File: config.mk
export PLATFORM = asap7
export DESIGN_NAME = bnn_param_loader_flat
export DESIGN_NICKNAME = d
export VERILOG_FILES = /design/src/rtl/bnn_pkg.sv /design/src/rtl/bnn_param_loader_if.sv /design/src/rtl/bnn_nibble_assembler.sv /design/src/rtl/bnn_param_loader.sv /design/src/flat_wrapper.sv
export SDC_FILE = /design/constraint.sdc
export NUM_CORES = 1
export LEC_CHECK = 0
export BUFFER_PORTS_ARGS = -buffer_cell BUFx3_ASAP7_75t_R
export CELL_PAD_IN_SITES_DETAIL_PLACEMENT = 0
export CELL_PAD_IN_SITES_GLOBAL_PLACEMENT = 2
export CORE_MARGIN = 2
export CORE_UTILIZATION = 38
export CORNER = BC
export DETAILED_ROUTE_END_ITERATION = 8
export MAX_ROUTING_LAYER = M5
export PLACE_DENSITY = 0.93
export SLEW_MARGIN = 20
export SYNTH_ARGS = -nofsm -noshare
export SYNTH_HDL_FRONTEND = slang
export SYNTH_SLANG_ARGS = --single-unit
File: constraint.sdc
# times in ps, capacitances in fF
create_clock -name clk -period 268 [get_ports clk]
set_clock_uncertainty 5 [all_clocks]
set_input_delay 26.8 -clock clk [delete_from_list [all_inputs] [get_ports clk]]
set_output_delay 26.8 -clock clk [all_outputs]
set_load 0.5 [all_outputs]
File: src/rtl/bnn_pkg.sv
// Shared constants, FSM encoding and record type for the 8-8-4 BNN datapath.
package bnn_pkg;

  localparam int unsigned NUM_NEURONS = 20;
  localparam int unsigned ADDR_W      = 5;
  localparam int unsigned WEIGHT_W    = 8;
  localparam int unsigned THRESH_W    = 4;
  localparam int unsigned NIB_W       = 4;

  typedef enum logic [1:0] {
    IDLE   = 2'd0,
    GOT_W0 = 2'd1,
    GOT_W1 = 2'd2,
    DONE   = 2'd3
  } state_t;

  typedef struct packed {
    logic [WEIGHT_W-1:0] weight;
    logic [THRESH_W-1:0] thresh;
  } param_rec_t;

endpackage

File: src/rtl/bnn_param_loader_if.sv
// Nibble stream in, parameter register-file write port out.
interface bnn_param_loader_if;
  import bnn_pkg::*;

  logic                load_en;
  logic [NIB_W-1:0]    nibble_in;
  logic                wr_en;
  logic [ADDR_W-1:0]   wr_addr;
  logic [WEIGHT_W-1:0] wr_weight;
  logic [THRESH_W-1:0] wr_thresh;

  modport master (
    output load_en, nibble_in,
    input  wr_en, wr_addr, wr_weight, wr_thresh
  );

  modport slave (
    input  load_en, nibble_in,
    output wr_en, wr_addr, wr_weight, wr_thresh
  );

endinterface

File: src/rtl/bnn_nibble_assembler.sv
// Latches the two weight nibbles of a record and presents the complete
// {weight, threshold} record alongside the threshold nibble.
module bnn_nibble_assembler
  import bnn_pkg::*;
(
  input  logic             clk,
  input  logic             reset,
  input  logic             clr,
  input  logic             acc_w0,
  input  logic             acc_w1,
  input  logic             acc_th,
  input  logic [NIB_W-1:0] nibble,
  output param_rec_t       rec_c,
  output logic             rec_done_c
);

  logic [NIB_W-1:0] w_lo;
  logic [NIB_W-1:0] w_hi;

  // Partial record storage; cleared on reset or load restart.
  always_ff @(posedge clk) begin
    if (reset || clr) begin
      w_lo <= '0;
      w_hi <= '0;
    end else begin
      if (acc_w0) w_lo <= nibble;
      if (acc_w1) w_hi <= nibble;
    end
  end

  assign rec_c.weight = WEIGHT_W'({w_hi, w_lo});
  assign rec_c.thresh = THRESH_W'(nibble);
  assign rec_done_c   = acc_th;

endmodule

File: src/rtl/bnn_param_loader.sv
// Deserialises the nibble stream into per-neuron records and writes them,
// tracking load pointer, completion and overrun.
module bnn_param_loader
  import bnn_pkg::*;
(
  input  logic              clk,
  input  logic              reset,
  input  logic              ena,
  input  logic              clear_ptr,
  bnn_param_loader_if.slave bus,
  output logic              busy,
  output logic              done,
  output logic              overrun,
  output logic [ADDR_W-1:0] neuron_cnt
);

  localparam logic [ADDR_W-1:0] LAST_IDX = ADDR_W'(NUM_NEURONS - 1);
  localparam logic [ADDR_W-1:0] FULL_CNT = ADDR_W'(NUM_NEURONS);

  state_t              state_q;
  state_t              state_d;
  logic                clear_c;
  logic                accept_c;
  logic                acc_w0_c;
  logic                acc_w1_c;
  logic                acc_th_c;
  logic                ovr_set_c;
  logic [ADDR_W-1:0]   cnt_d;
  param_rec_t          rec_c;
  logic                rec_done_c;

  logic                wr_en_q;
  logic [ADDR_W-1:0]   wr_addr_q;
  logic [WEIGHT_W-1:0] wr_weight_q;
  logic [THRESH_W-1:0] wr_thresh_q;

  bnn_nibble_assembler u_asm (
    .clk        (clk),
    .reset      (reset),
    .clr        (clear_c),
    .acc_w0     (acc_w0_c),
    .acc_w1     (acc_w1_c),
    .acc_th     (acc_th_c),
    .nibble     (bus.nibble_in),
    .rec_c      (rec_c),
    .rec_done_c (rec_done_c)
  );

  // Next-state, accept qualification and counter update; clear beats a nibble.
  always_comb begin
    clear_c   = ena && clear_ptr;
    accept_c  = ena && bus.load_en && !clear_ptr;
    state_d   = state_q;
    acc_w0_c  = 1'b0;
    acc_w1_c  = 1'b0;
    acc_th_c  = 1'b0;
    ovr_set_c = 1'b0;
    cnt_d     = neuron_cnt;

    if (clear_c) begin
      state_d = IDLE;
      cnt_d   = '0;
    end else if (accept_c) begin
      case (state_q)
        IDLE: begin
          acc_w0_c = 1'b1;
          state_d  = GOT_W0;
        end
        GOT_W0: begin
          acc_w1_c = 1'b1;
          state_d  = GOT_W1;
        end
        GOT_W1: begin
          acc_th_c = 1'b1;
          state_d  = (neuron_cnt == LAST_IDX) ? DONE : IDLE;
          if (neuron_cnt != FULL_CNT) cnt_d = neuron_cnt + ADDR_W'(1);
        end
        DONE: begin
          ovr_set_c = 1'b1;
        end
        default: state_d = IDLE;
      endcase
    end
  end

  always_ff @(posedge clk) begin
    if (reset) begin
      state_q     <= IDLE;
      neuron_cnt  <= '0;
      done        <= 1'b0;
      overrun     <= 1'b0;
      busy        <= 1'b0;
      wr_en_q     <= 1'b0;
      wr_addr_q   <= '0;
      wr_weight_q <= '0;
      wr_thresh_q <= '0;
    end else begin
      state_q    <= state_d;
      neuron_cnt <= cnt_d;
      done       <= (cnt_d == FULL_CNT);
      overrun    <= clear_c ? 1'b0 : (overrun | ovr_set_c);
      busy       <= (state_d == GOT_W0) || (state_d == GOT_W1);
      // Single-cycle strobe, independent of ena so it always drops.
      wr_en_q    <= rec_done_c;
      if (rec_done_c) begin
        wr_addr_q   <= neuron_cnt;
        wr_weight_q <= rec_c.weight;
        wr_thresh_q <= rec_c.thresh;
      end
    end
  end

  assign bus.wr_en     = wr_en_q;
  assign bus.wr_addr   = wr_addr_q;
  assign bus.wr_weight = wr_weight_q;
  assign bus.wr_thresh = wr_thresh_q;

endmodule

File: src/flat_wrapper.sv
// flat-port wrapper written by rule: the top's interface ports become plain ports
module bnn_param_loader_flat import bnn_pkg::*;
  (clk, reset, ena, clear_ptr, busy, done, overrun, neuron_cnt, bus_load_en, bus_nibble_in, bus_wr_en, bus_wr_addr, bus_wr_weight, bus_wr_thresh);
  bnn_param_loader_if bus_i ();
  input  logic clk;
  input  logic reset;
  input  logic ena;
  input  logic clear_ptr;
  output logic busy;
  output logic done;
  output logic overrun;
  output logic [ADDR_W-1:0] neuron_cnt;
  input wire logic [$bits(bus_i.load_en)-1:0] bus_load_en;
  input wire logic [$bits(bus_i.nibble_in)-1:0] bus_nibble_in;
  output wire logic [$bits(bus_i.wr_en)-1:0] bus_wr_en;
  output wire logic [$bits(bus_i.wr_addr)-1:0] bus_wr_addr;
  output wire logic [$bits(bus_i.wr_weight)-1:0] bus_wr_weight;
  output wire logic [$bits(bus_i.wr_thresh)-1:0] bus_wr_thresh;
  assign bus_i.load_en = bus_load_en;
  assign bus_i.nibble_in = bus_nibble_in;
  assign bus_wr_en = bus_i.wr_en;
  assign bus_wr_addr = bus_i.wr_addr;
  assign bus_wr_weight = bus_i.wr_weight;
  assign bus_wr_thresh = bus_i.wr_thresh;
  bnn_param_loader u_core (.clk(clk), .reset(reset), .ena(ena), .clear_ptr(clear_ptr), .bus(bus_i), .busy(busy), .done(done), .overrun(overrun), .neuron_cnt(neuron_cnt));
endmodule
==> summary.md, run 1 <==
| Metric | Value |
|---|---|
| Outcome | finished clean |
| Worst endpoint required time | 293 ps |
| Post-route ant nets | 0 |
| Starting DRT DRC Count | 25 |
| Starting Density | 0.4029 |
| Clock Tree Root | BUFx2 |
| Sequential cell area fraction in the yosys report | 0.4728 |
| # clock sinks | 36 |
| Die W | 11.64 um |
| Pwr Density | 13,900 nW/um2 |
| Post-Synthesis Cells | 167 |
| Hold Vio Cnt, Final | 0 |
| TNS Setup | 0 ps |
| Worst hold path depth | 2 |
| Wirelength per Cell | 1.619 um |
| Top Family by Delay on Critical Path | simple AND/OR/NAND/NOR gates |
| MaxCap Viol Count | 0 |
| CTS tree | built |
| Largest stage delay on the critical path | 51 ps |
| Yosys reg bits | 36 |
| Drt total wl | 421 um |
| Worst setup EP type | flip-flop |
| Util after Layout | 0.4992 |
| Residual DRC | 0 |
| Crit path arrival time | 217 ps |
| Clk buf depth | 2 |
| WL M3 | 206 um |
| Buf/Inv on CP | 1 |
| Min-Delay Path Class | primary input to flip-flop |
| IO Pins | 35 |
| Skew-Pair Late Insertion Delay | 38 ps |
| CP Cell Sequence | INVx1 -> OR5x2 -> XNOR2x1 -> OR5x1 -> AOI21x1 |
| # rows | 27 |
| Distinct cells, synth | 29 |
| Share of layout cells above drive strength 1 | 0.4854 |
| Mapped cell area | 22.21 um2 |
| Grt ovf | 0 |
| Final GP Congestion | 0.5349 |
| Vias in the first global route | 1,438 |
| Asr flop ratio synth | 0 |
| Max rail drop VDD | 4.205 mV |
| Vias | 1,453 |
| Port-buffer cells | 34 |
| Top-count cell post-synth | DFFHQNx1 |
| ANT cells | 0 |
| Layout Nets | 214 |
| YS warnings | 1 |
| Num CTS Buffers | 5 |
| Measured slew at the worst slew-check pin | 69.01 ps |
| CP Launch Type | flip-flop |
| M2 wire length | 161 um |
| Critical path depth | 5 |
| Die height | 11.64 um |
| Commonest cells in the netlist | DFFHQNx1 (36), INVx1 (27), OA211x2 (23) |
| Critical path peak fanout | 5 |
| Reg2Reg Depth | 5 |
| Slew Limit Fails | 0 |
| P&R area growth vs syn | 23.90% |
| Crit Path Class | flip-flop to flip-flop |
| Layout Cell Area excl Fill | 27.51 um2 |
| Die Area | 135.6 um2 |
| Placed Area | 26.30 um2 |
| First-pass GRT wire length | 682 um |
| Lkg Pwr | 19.16 nW |
| RSZ-0062 raised after global routing | no |
| Max Clock Freq | 5.216 GHz |
| H-tree Lvls | 2 |
| Syn Area/Cell | 0.1330 um2 |
| Crit-path slowest cell | DFFHQNx1 |
| Final setup fails | 0 |
| Hpwl dp | 332.2 um |
| Top-area cell type share of the netlist area | 0.4728 |
| Syn Nets | 176 |
| Slew headroom | 0.7843 |
| Top cells by area, synth | DFFHQNx1 (47%), OA211x2 (12%), NAND2x1 (7.9%), INVx1 (5.3%), AND2x2 (2.8%) |
| Largest net degree at the start of global routing | 19 |
| Worst Hold Slack | 2.655 ps |
| Area leader, netlist | DFFHQNx1 |
| First-pass DRT Iterations | 3 |
| Post-synth top flop | DFFHQNx1 |
| Area of the core | 55.11 um2 |
| GRT Overall Usage | 0.05139 |
| M4 wire len | 30 um |
| Period utilisation layout | 0.7154 |
| Period minus WS final | 191.7 ps |
| Clock slew at reported path FFs | 25 ps |
| Routed vias/inst | 5.588 |
==> power by group <==
group,switching [mW],internal (mW),total [mW]
Combinational,0.0106,0.00916,0.0198
Clock,0.0690,0.0882,0.157
Sequential,0.00167,0.204,0.205
==> registers in the layout, indices dropped and copies added (netlist names) <==
signal                count
u_core.bus.wr_addr        5
u_core.bus.wr_en          1
u_core.bus.wr_thresh      4
u_core.bus.wr_weight      8
u_core.busy               1
u_core.done               1
u_core.neuron_cnt         5
u_core.overrun            1
u_core.state_q            2
u_core.u_asm.w_hi         4
u_core.u_asm.w_lo         4
==> layout make-up <==
cell class | instances | area (um2)
multi-input cells | 93 | 9.725
fillers | 303 | 27.60
flip-flops and latches | 36 | 10.50
repair buffers | 39 | 3.368
inverters | 30 | 1.356
well taps | 54 | 1.575
clock buffers | 8 | 0.9914
==> routing by layer <==
layer / vias to the layer above / part of all wire / global-route usage
M3: 62 / 0.49 / 0.07920
M7: - / 0 / -
M2: 734 / 0.38 / 0.07796
M5: 0 / 0.057 / 0.01929
M1: 627 / - / -
M4: 30 / 0.071 / 0.01614
M6: 0 / 0 / -
==> worst paths after layout <==
path | to | from | slack (ps)
worst max-delay path | u_core.done$_SDFF_PP0_ | u_core.state_q[0]$_SDFF_PP0_ | 76
worst min-delay path | u_core.u_asm.w_hi[2]$_SDFFE_PP0P_ | bus_nibble_in[2] | 3
worst max register to register | u_core.done$_SDFF_PP0_ | u_core.state_q[0]$_SDFF_PP0_ | 76
worst min register to register | u_core.overrun$_SDFF_PP0_ | u_core.overrun$_SDFF_PP0_ | 42
==> what timing repair did <==
item | in CTS | in global routing
hold buffers | 1 | 2
endpoints found under the hold margin | 2 | 2
setup buffers | 0 | 0
gates resized for setup | 0 | 0
==> cells in the final DEF (no fill, tap or decap), types with 2 or more instances in the layout <==
master / count
OA211x2: 23
AND3x1: 3
DFFHQNx1: 36
NOR2x1: 3
XNOR2x1: 2
AO21x1: 4
OR4x2: 3
AND2x2: 7
INVx1: 27
OR2x2: 5
OR5x1: 2
OR3x1: 2
OA21x2: 6
NAND2x1: 20
BUFx3: 36
INVx2: 3
BUFx2: 9
OAI21x1: 2
==> stage by stage <==
stage	instances	setup slack, ps	power, mW
global route	260	71.72	0.3915
floorplan	167	82.06	0.2264
detailed placement	249	76.40	0.2327
CTS	258	77.29	0.3845
global placement	249	78.61	0.2326
finish	260	76.28	0.3825
==> cell families after synthesis <==
kind of cell | synth area share
XOR/XNOR | 0.01576
buffers and inverters | 0.08930
AO/OA/AOI/OAI | 0.2009
AND/OR/NAND/NOR | 0.2213
flip-flops | 0.4728
Power figures use the tool's default switching activity.
==> inputs of run 2 (changes only) <==
Settings changed: CORE_UTILIZATION 38 to 35, PLACE_DENSITY 0.93 to 0.88.
Clock period 268 ps to 190 ps, I/O delays scaled along.
==> summary.md, run 2 (same netlist as run 1, synthesis figures left out) <==
| Metric | Value |
|---|---|
| Setup ws final | 14.25 ps |
| Port-buffer cells | 34 |
| Drt total wl | 449 um |
| Routed vias/inst | 5.707 |
| H-tree Lvls | 2 |
| Period utilisation layout | 0.9250 |
| Max reg flops | 8 |
| Worst hold path depth | 3 |
| Worst hold path startpoint | ena |
| Outcome | finished clean |
| Post-route ant nets | 0 |
| TNS Setup | 0 ps |
| Fillers | 356 |
| # clock sinks | 36 |
| Final GP Congestion | 0.5453 |
| Critical path peak fanout | 5 |
| Share of layout cells above drive strength 1 | 0.5115 |
| Num CTS Buffers | 5 |
| Final setup fails | 0 |
| # rows | 28 |
| Worst setup EP type | flip-flop |
| IO Pins | 35 |
| MaxCap Viol Count | 0 |
| CP Cell Sequence | INVx1 -> OR5x2 -> XNOR2x1 -> OR5x1 -> AOI21x1 |
| Period minus WS final | 175.8 ps |
| Starting Density | 0.3725 |
| Pre-CTS setup slack | 11.09 ps |
| Min-Delay Endpoint | u_core.state_q[1]$_SDFF_PP0_ |
| Skew-Pair Late Insertion Delay | 39 ps |
| Buf/Inv on CP | 1 |
| Reg-to-reg critical path startpoint | u_core.state_q[0]$_SDFF_PP0_ |
| Slew headroom | 0.7723 |
| Measured slew at the worst slew-check pin | 72.86 ps |
| Hold Vio Cnt, Final | 0 |
| Clock slew at reported path FFs | 22 ps |
| ANT cells | 0 |
| Crit-path slowest cell | OR5x2 |
| Max rail drop VDD | 3.263 mV |
| Largest net degree at the start of global routing | 18 |
| RSZ-0062 raised after global routing | no |
| Worst endpoint required time | 216 ps |
| RR Endpoint | u_core.done$_SDFF_PP0_ |
| Max Clock Freq | 5.690 GHz |
| Reg2Reg Depth | 5 |
| First-pass DRT Iterations | 3 |
| Vias | 1,558 |
| Starting DRT DRC Count | 34 |
| Clock Tree Root | BUFx2 |
| Die Area | 143.2 um2 |
| Layout Nets | 226 |
| Area of the core | 59.60 um2 |
| Min-Delay Path Class | primary input to flip-flop |
| Top Family by Delay on Critical Path | simple AND/OR/NAND/NOR gates |
| Post-CTS Setup Inserts | 0 |
| Wirelength per Cell | 1.645 um |
| First-pass GRT wire length | 711 um |
| CP Launch Type | flip-flop |
| Die W | 11.97 um |
| Lkg Pwr | 20.20 nW |
| Clk buf depth | 2 |
| Slew Limit Fails | 0 |
| Crit Path Class | flip-flop to flip-flop |
| Pwr Density | 17,330 nW/um2 |
| Crit path arrival time | 201 ps |
| Commonest non-fill, non-tap cells in the layout | BUFx3 (45), DFFHQNx1 (36), INVx1 (27) |
| Die height | 11.97 um |
| CTS tree | built |
| P&R area growth vs syn | 27.25% |
| R2R setup slack | 14 ps |
| Hpwl dp | 342.4 um |
| Residual DRC | 0 |
| Largest stage delay on the critical path | 46 ps |
| Grt ovf | 0 |
| Vias in the first global route | 1,493 |
| Commonest non-fill, non-tap cell in the layout | BUFx3 |
| GRT Overall Usage | 0.05208 |
[run 2: cell types whose count changed in the layout (fill, tap and decap cells not counted), sizes merged]
cell / previous run / this run
BUF: 47 / 58
[run 2: power by group]
group	internal, mW	switching, mW	total [mW]
Combinational	0.0152	0.0162	0.0314
Clock	0.0776	0.0911	0.169
Sequential	0.287	0.00194	0.289
[run 2: how the worst max path moves through the flow]
stage,slack (ps),start,depth (start not counted),to
floorplan,4,u_core.state_q[0]$_SDFF_PP0_,5,u_core.done$_SDFF_PP0_
global route,9,u_core.state_q[0]$_SDFF_PP0_,5,u_core.done$_SDFF_PP0_
detailed placement,11,u_core.state_q[0]$_SDFF_PP0_,5,u_core.done$_SDFF_PP0_
CTS,13,u_core.state_q[0]$_SDFF_PP0_,5,u_core.done$_SDFF_PP0_
global placement,13,u_core.state_q[0]$_SDFF_PP0_,5,u_core.done$_SDFF_PP0_
finish,14,u_core.state_q[0]$_SDFF_PP0_,5,u_core.done$_SDFF_PP0_
[run 2: layer usage]
metal	routed length [um]	vias to the layer above	global-route usage
M1	-	651	-
M7	0	-	-
M3	204	55	0.07263
M4	30	34	0.01829
M6	0	0	-
M2	183	818	0.08614
M5	31	0	0.01967
[run 2: cell type report]
class	instances	area, um2	area share
inverters	30	1.356	0.04799
flip-flops and latches	36	10.50	0.3715
multi-input cells	93	9.725	0.3442
repair buffers	51	4.374	0.1548
well taps	56	1.633	0.05779
clock buffers	7	0.6707	0.02374
[run 2: metrics by stage]
stage / hold WS (ps) / cells / total power [mW] / utilization / area [um2]
floorplan: 10.32 / 167 / 0.3194 / - / 22.21
global placement: 27.75 / 260 / 0.3299 / 0.4555 / 27.15
detailed placement: 27.79 / 260 / 0.3300 / 0.4555 / 27.15
CTS: 1.993 / 273 / 0.4938 / 0.4741 / 28.26
global route: 2.783 / 273 / 0.5046 / 0.4741 / 28.26
finish: 3.701 / 273 / 0.4896 / 0.4741 / 28.26
[run 2: repair_timing]
item,CTS,global route
resized for setup,0,0
hold buffers,6,0
hold endpoints to repair,11,0
[run 2: tightest hold or removal path: stages]
cell	delay [ps]
BUFx3	12
AND2x2	18
AOI211x1	9
==> inputs of run 3 (changes only) <==
Settings changed: SYNTH_HIERARCHICAL from default to 1, SYNTH_MINIMUM_KEEP_SIZE from default to 0.
==> summary.md, run 3 <==
| Metric | Value |
|---|---|
| Commonest cells in the netlist | INVx1 (49), DFFHQNx1 (36), NAND2x1 (18), OA211x2 (18), NOR2x1 (16) |
| Placed Area | 28.93 um2 |
| Period minus WS final | 181.7 ps |
| GRT Overall Usage | 0.04970 |
| Slew Limit Fails | 0 |
| Top-count cell post-synth | INVx1 |
| YS warnings | 34 |
| First-pass DRT Iterations | 3 |
| Crit path arrival time | 207 ps |
| P_sw | 0.1348 mW |
| Die W | 12.47 um |
| Routed vias/inst | 5.381 |
| Die Area | 155.5 um2 |
| Clock Tree Root | BUFx2 |
| DP Cell Count | 292 |
| Worst Hold Slack | 6.553 ps |
| Top-area cell type share of the netlist area | 0.4181 |
| Clk buf depth | 2 |
| Final GP Congestion | 0.5244 |
| Critical path startpoint | u_core/state_q[0]$_SDFF_PP0_ |
| Hpwl dp | 349.8 um |
| Share of layout cells above drive strength 1 | 0.4400 |
| Post-CTS Hold Buffers | 9 |
| Syn Area/Cell | 0.1213 um2 |
| Post-CTS Setup Inserts | 0 |
| Post-route insts no fill | 310 |
| ANT cells | 0 |
| H-tree Lvls | 2 |
| Register area | 10.50 um2 |
| RSZ-0062 raised after global routing | no |
| Mapped cell area | 25.11 um2 |
| Port-buffer cells | 34 |
| Clock slew at reported path FFs | 28 ps |
| Area of the core | 67.80 um2 |
| Switching share of power | 0.2273 |
| Sequential cell area fraction in the yosys report | 0.4181 |
| Asr flop ratio synth | 0 |
| Pwr Density | 19,280 nW/um2 |
| Period utilisation layout | 0.9561 |
| Max Clock Freq | 5.505 GHz |
| Max reg flops | 8 |
| Post-synth top flop | DFFHQNx1 |
| # rows | 30 |
| IO Pins | 35 |
| Slew headroom | 0.7219 |
| P&R area growth vs syn | 22.53% |
| Worst endpoint required time | 215 ps |
| Largest net degree at the start of global routing | 21 |
| Vias | 1,668 |
| Die height | 12.47 um |
| Layout Nets | 258 |
| Area of the multi-input gates | 10.88 um2 |
| Max rail drop VDD | 6.415 mV |
| Starting DRT DRC Count | 46 |
| Gate power share | 0.085 |
| # clock sinks | 36 |
| Util after Layout | 0.4538 |
| Commonest non-fill, non-tap cells in the layout | INVx1 (48), BUFx3 (41), DFFHQNx1 (36) |
| Vias in the first global route | 1,583 |
| Post-route ant nets | 0 |
| Setup ws final | 8.337 ps |
| TNS Setup | 0 ps |
| Pwr Total | 0.5930 mW |
| Distinct cells, synth | 28 |
| CP Launch Type | flip-flop |
| Sequential Power Share | 0.494 |
| Measured slew at the worst slew-check pin | 88.99 ps |
| Area leader, netlist | DFFHQNx1 |
| Post-Synthesis Cells | 207 |
| Residual DRC | 0 |
| Starting Density | 0.3703 |
| Num CTS Buffers | 5 |
| Clk pwr share | 0.421 |
| Outcome | finished clean |
| Commonest non-fill, non-tap cell in the layout | INVx1 |
| Post-CTS Resized | 0 |
| CTS tree | built |
| Layout Cell Area excl Fill | 30.76 um2 |
| Crit Path Class | flip-flop to flip-flop |
| Syn Nets | 216 |
| Grt ovf | 0 |
| Min-Delay Path Class | primary input to flip-flop |
| Hold Vio Cnt, Final | 0 |
| Drt total wl | 468 um |
| Worst setup EP type | flip-flop |
| Worst hold path startpoint | reset |
| Top cells by area, synth | DFFHQNx1 (42%), INVx1 (8.5%), OA211x2 (8.4%), NAND2x1 (6.3%), NOR2x1 (5.6%) |
| Skew-Pair Late Insertion Delay | 40 ps |
| Pre-CTS setup slack | 12.10 ps |
| Lkg Pwr | 21.22 nW |
| First-pass GRT wire length | 733 um |
| MaxCap Viol Count | 0 |
| Fillers | 373 |
| Yosys reg bits | 36 |
| Cell-internal power | 0.4582 mW |
| Critical path peak fanout | 6 |
| Wirelength per Cell | 1.510 um |
| Reg-to-reg critical path startpoint | u_core/state_q[0]$_SDFF_PP0_ |
| Final setup fails | 0 |
==> run 3: routing by layer <==
layer / track usage / part of all wire / wire length, um
M7: - / 0 / 0
M6: - / 0 / 0
M5: 0.02267 / 0.071 / 33
M4: 0.01640 / 0.068 / 32
M3: 0.07139 / 0.44 / 204
M2: 0.07737 / 0.42 / 198
==> run 3: cell type report <==
class / count / share of cell area
timing repair buffer: 51 / 0.1403
clock buffer: 7 / 0.03365
tap: 60 / 0.05687
clock inverter: 1 / 0.002370
inverter: 50 / 0.07204
sequential: 36 / 0.3412
multi-input combinational: 105 / 0.3536
==> run 3: final timing paths <==
kind	endpoint	slack, ps	cells past startpoint
worst max-delay path	u_core/done$_SDFF_PP0_	8	5
worst min-delay path	u_core/neuron_cnt[0]$_SDFF_PP0_	7	4
worst min register to register	u_core/overrun$_SDFF_PP0_	44	2
worst max register to register	u_core/done$_SDFF_PP0_	8	5
==> run 3: kinds of logic after synthesis <==
logic type      after synthesis  synth area share
simple gates                 67            0.2602
buf+inv                      66            0.1487
compound gates               36            0.1603
flops                        36            0.4181
xor+xnor                      2           0.01278
==> run 3: critical path, stage by stage (launching register included) <==
cell      delay [ps]
DFFHQNx1          52
BUFx3             21
AND5x2            28
AO21x1            15
AND3x2            21
AND5x1            30
==> run 3: power groups by stage <==
stage / logic [mW] / registers [mW] / clock network (mW)
global placement: 0.0462 / 0.304 / 0
global route: 0.0530 / 0.293 / 0.264
CTS: 0.0504 / 0.293 / 0.254
detailed placement: 0.0464 / 0.304 / 0
finish: 0.0503 / 0.293 / 0.250
floorplan: 0.0360 / 0.304 / 0
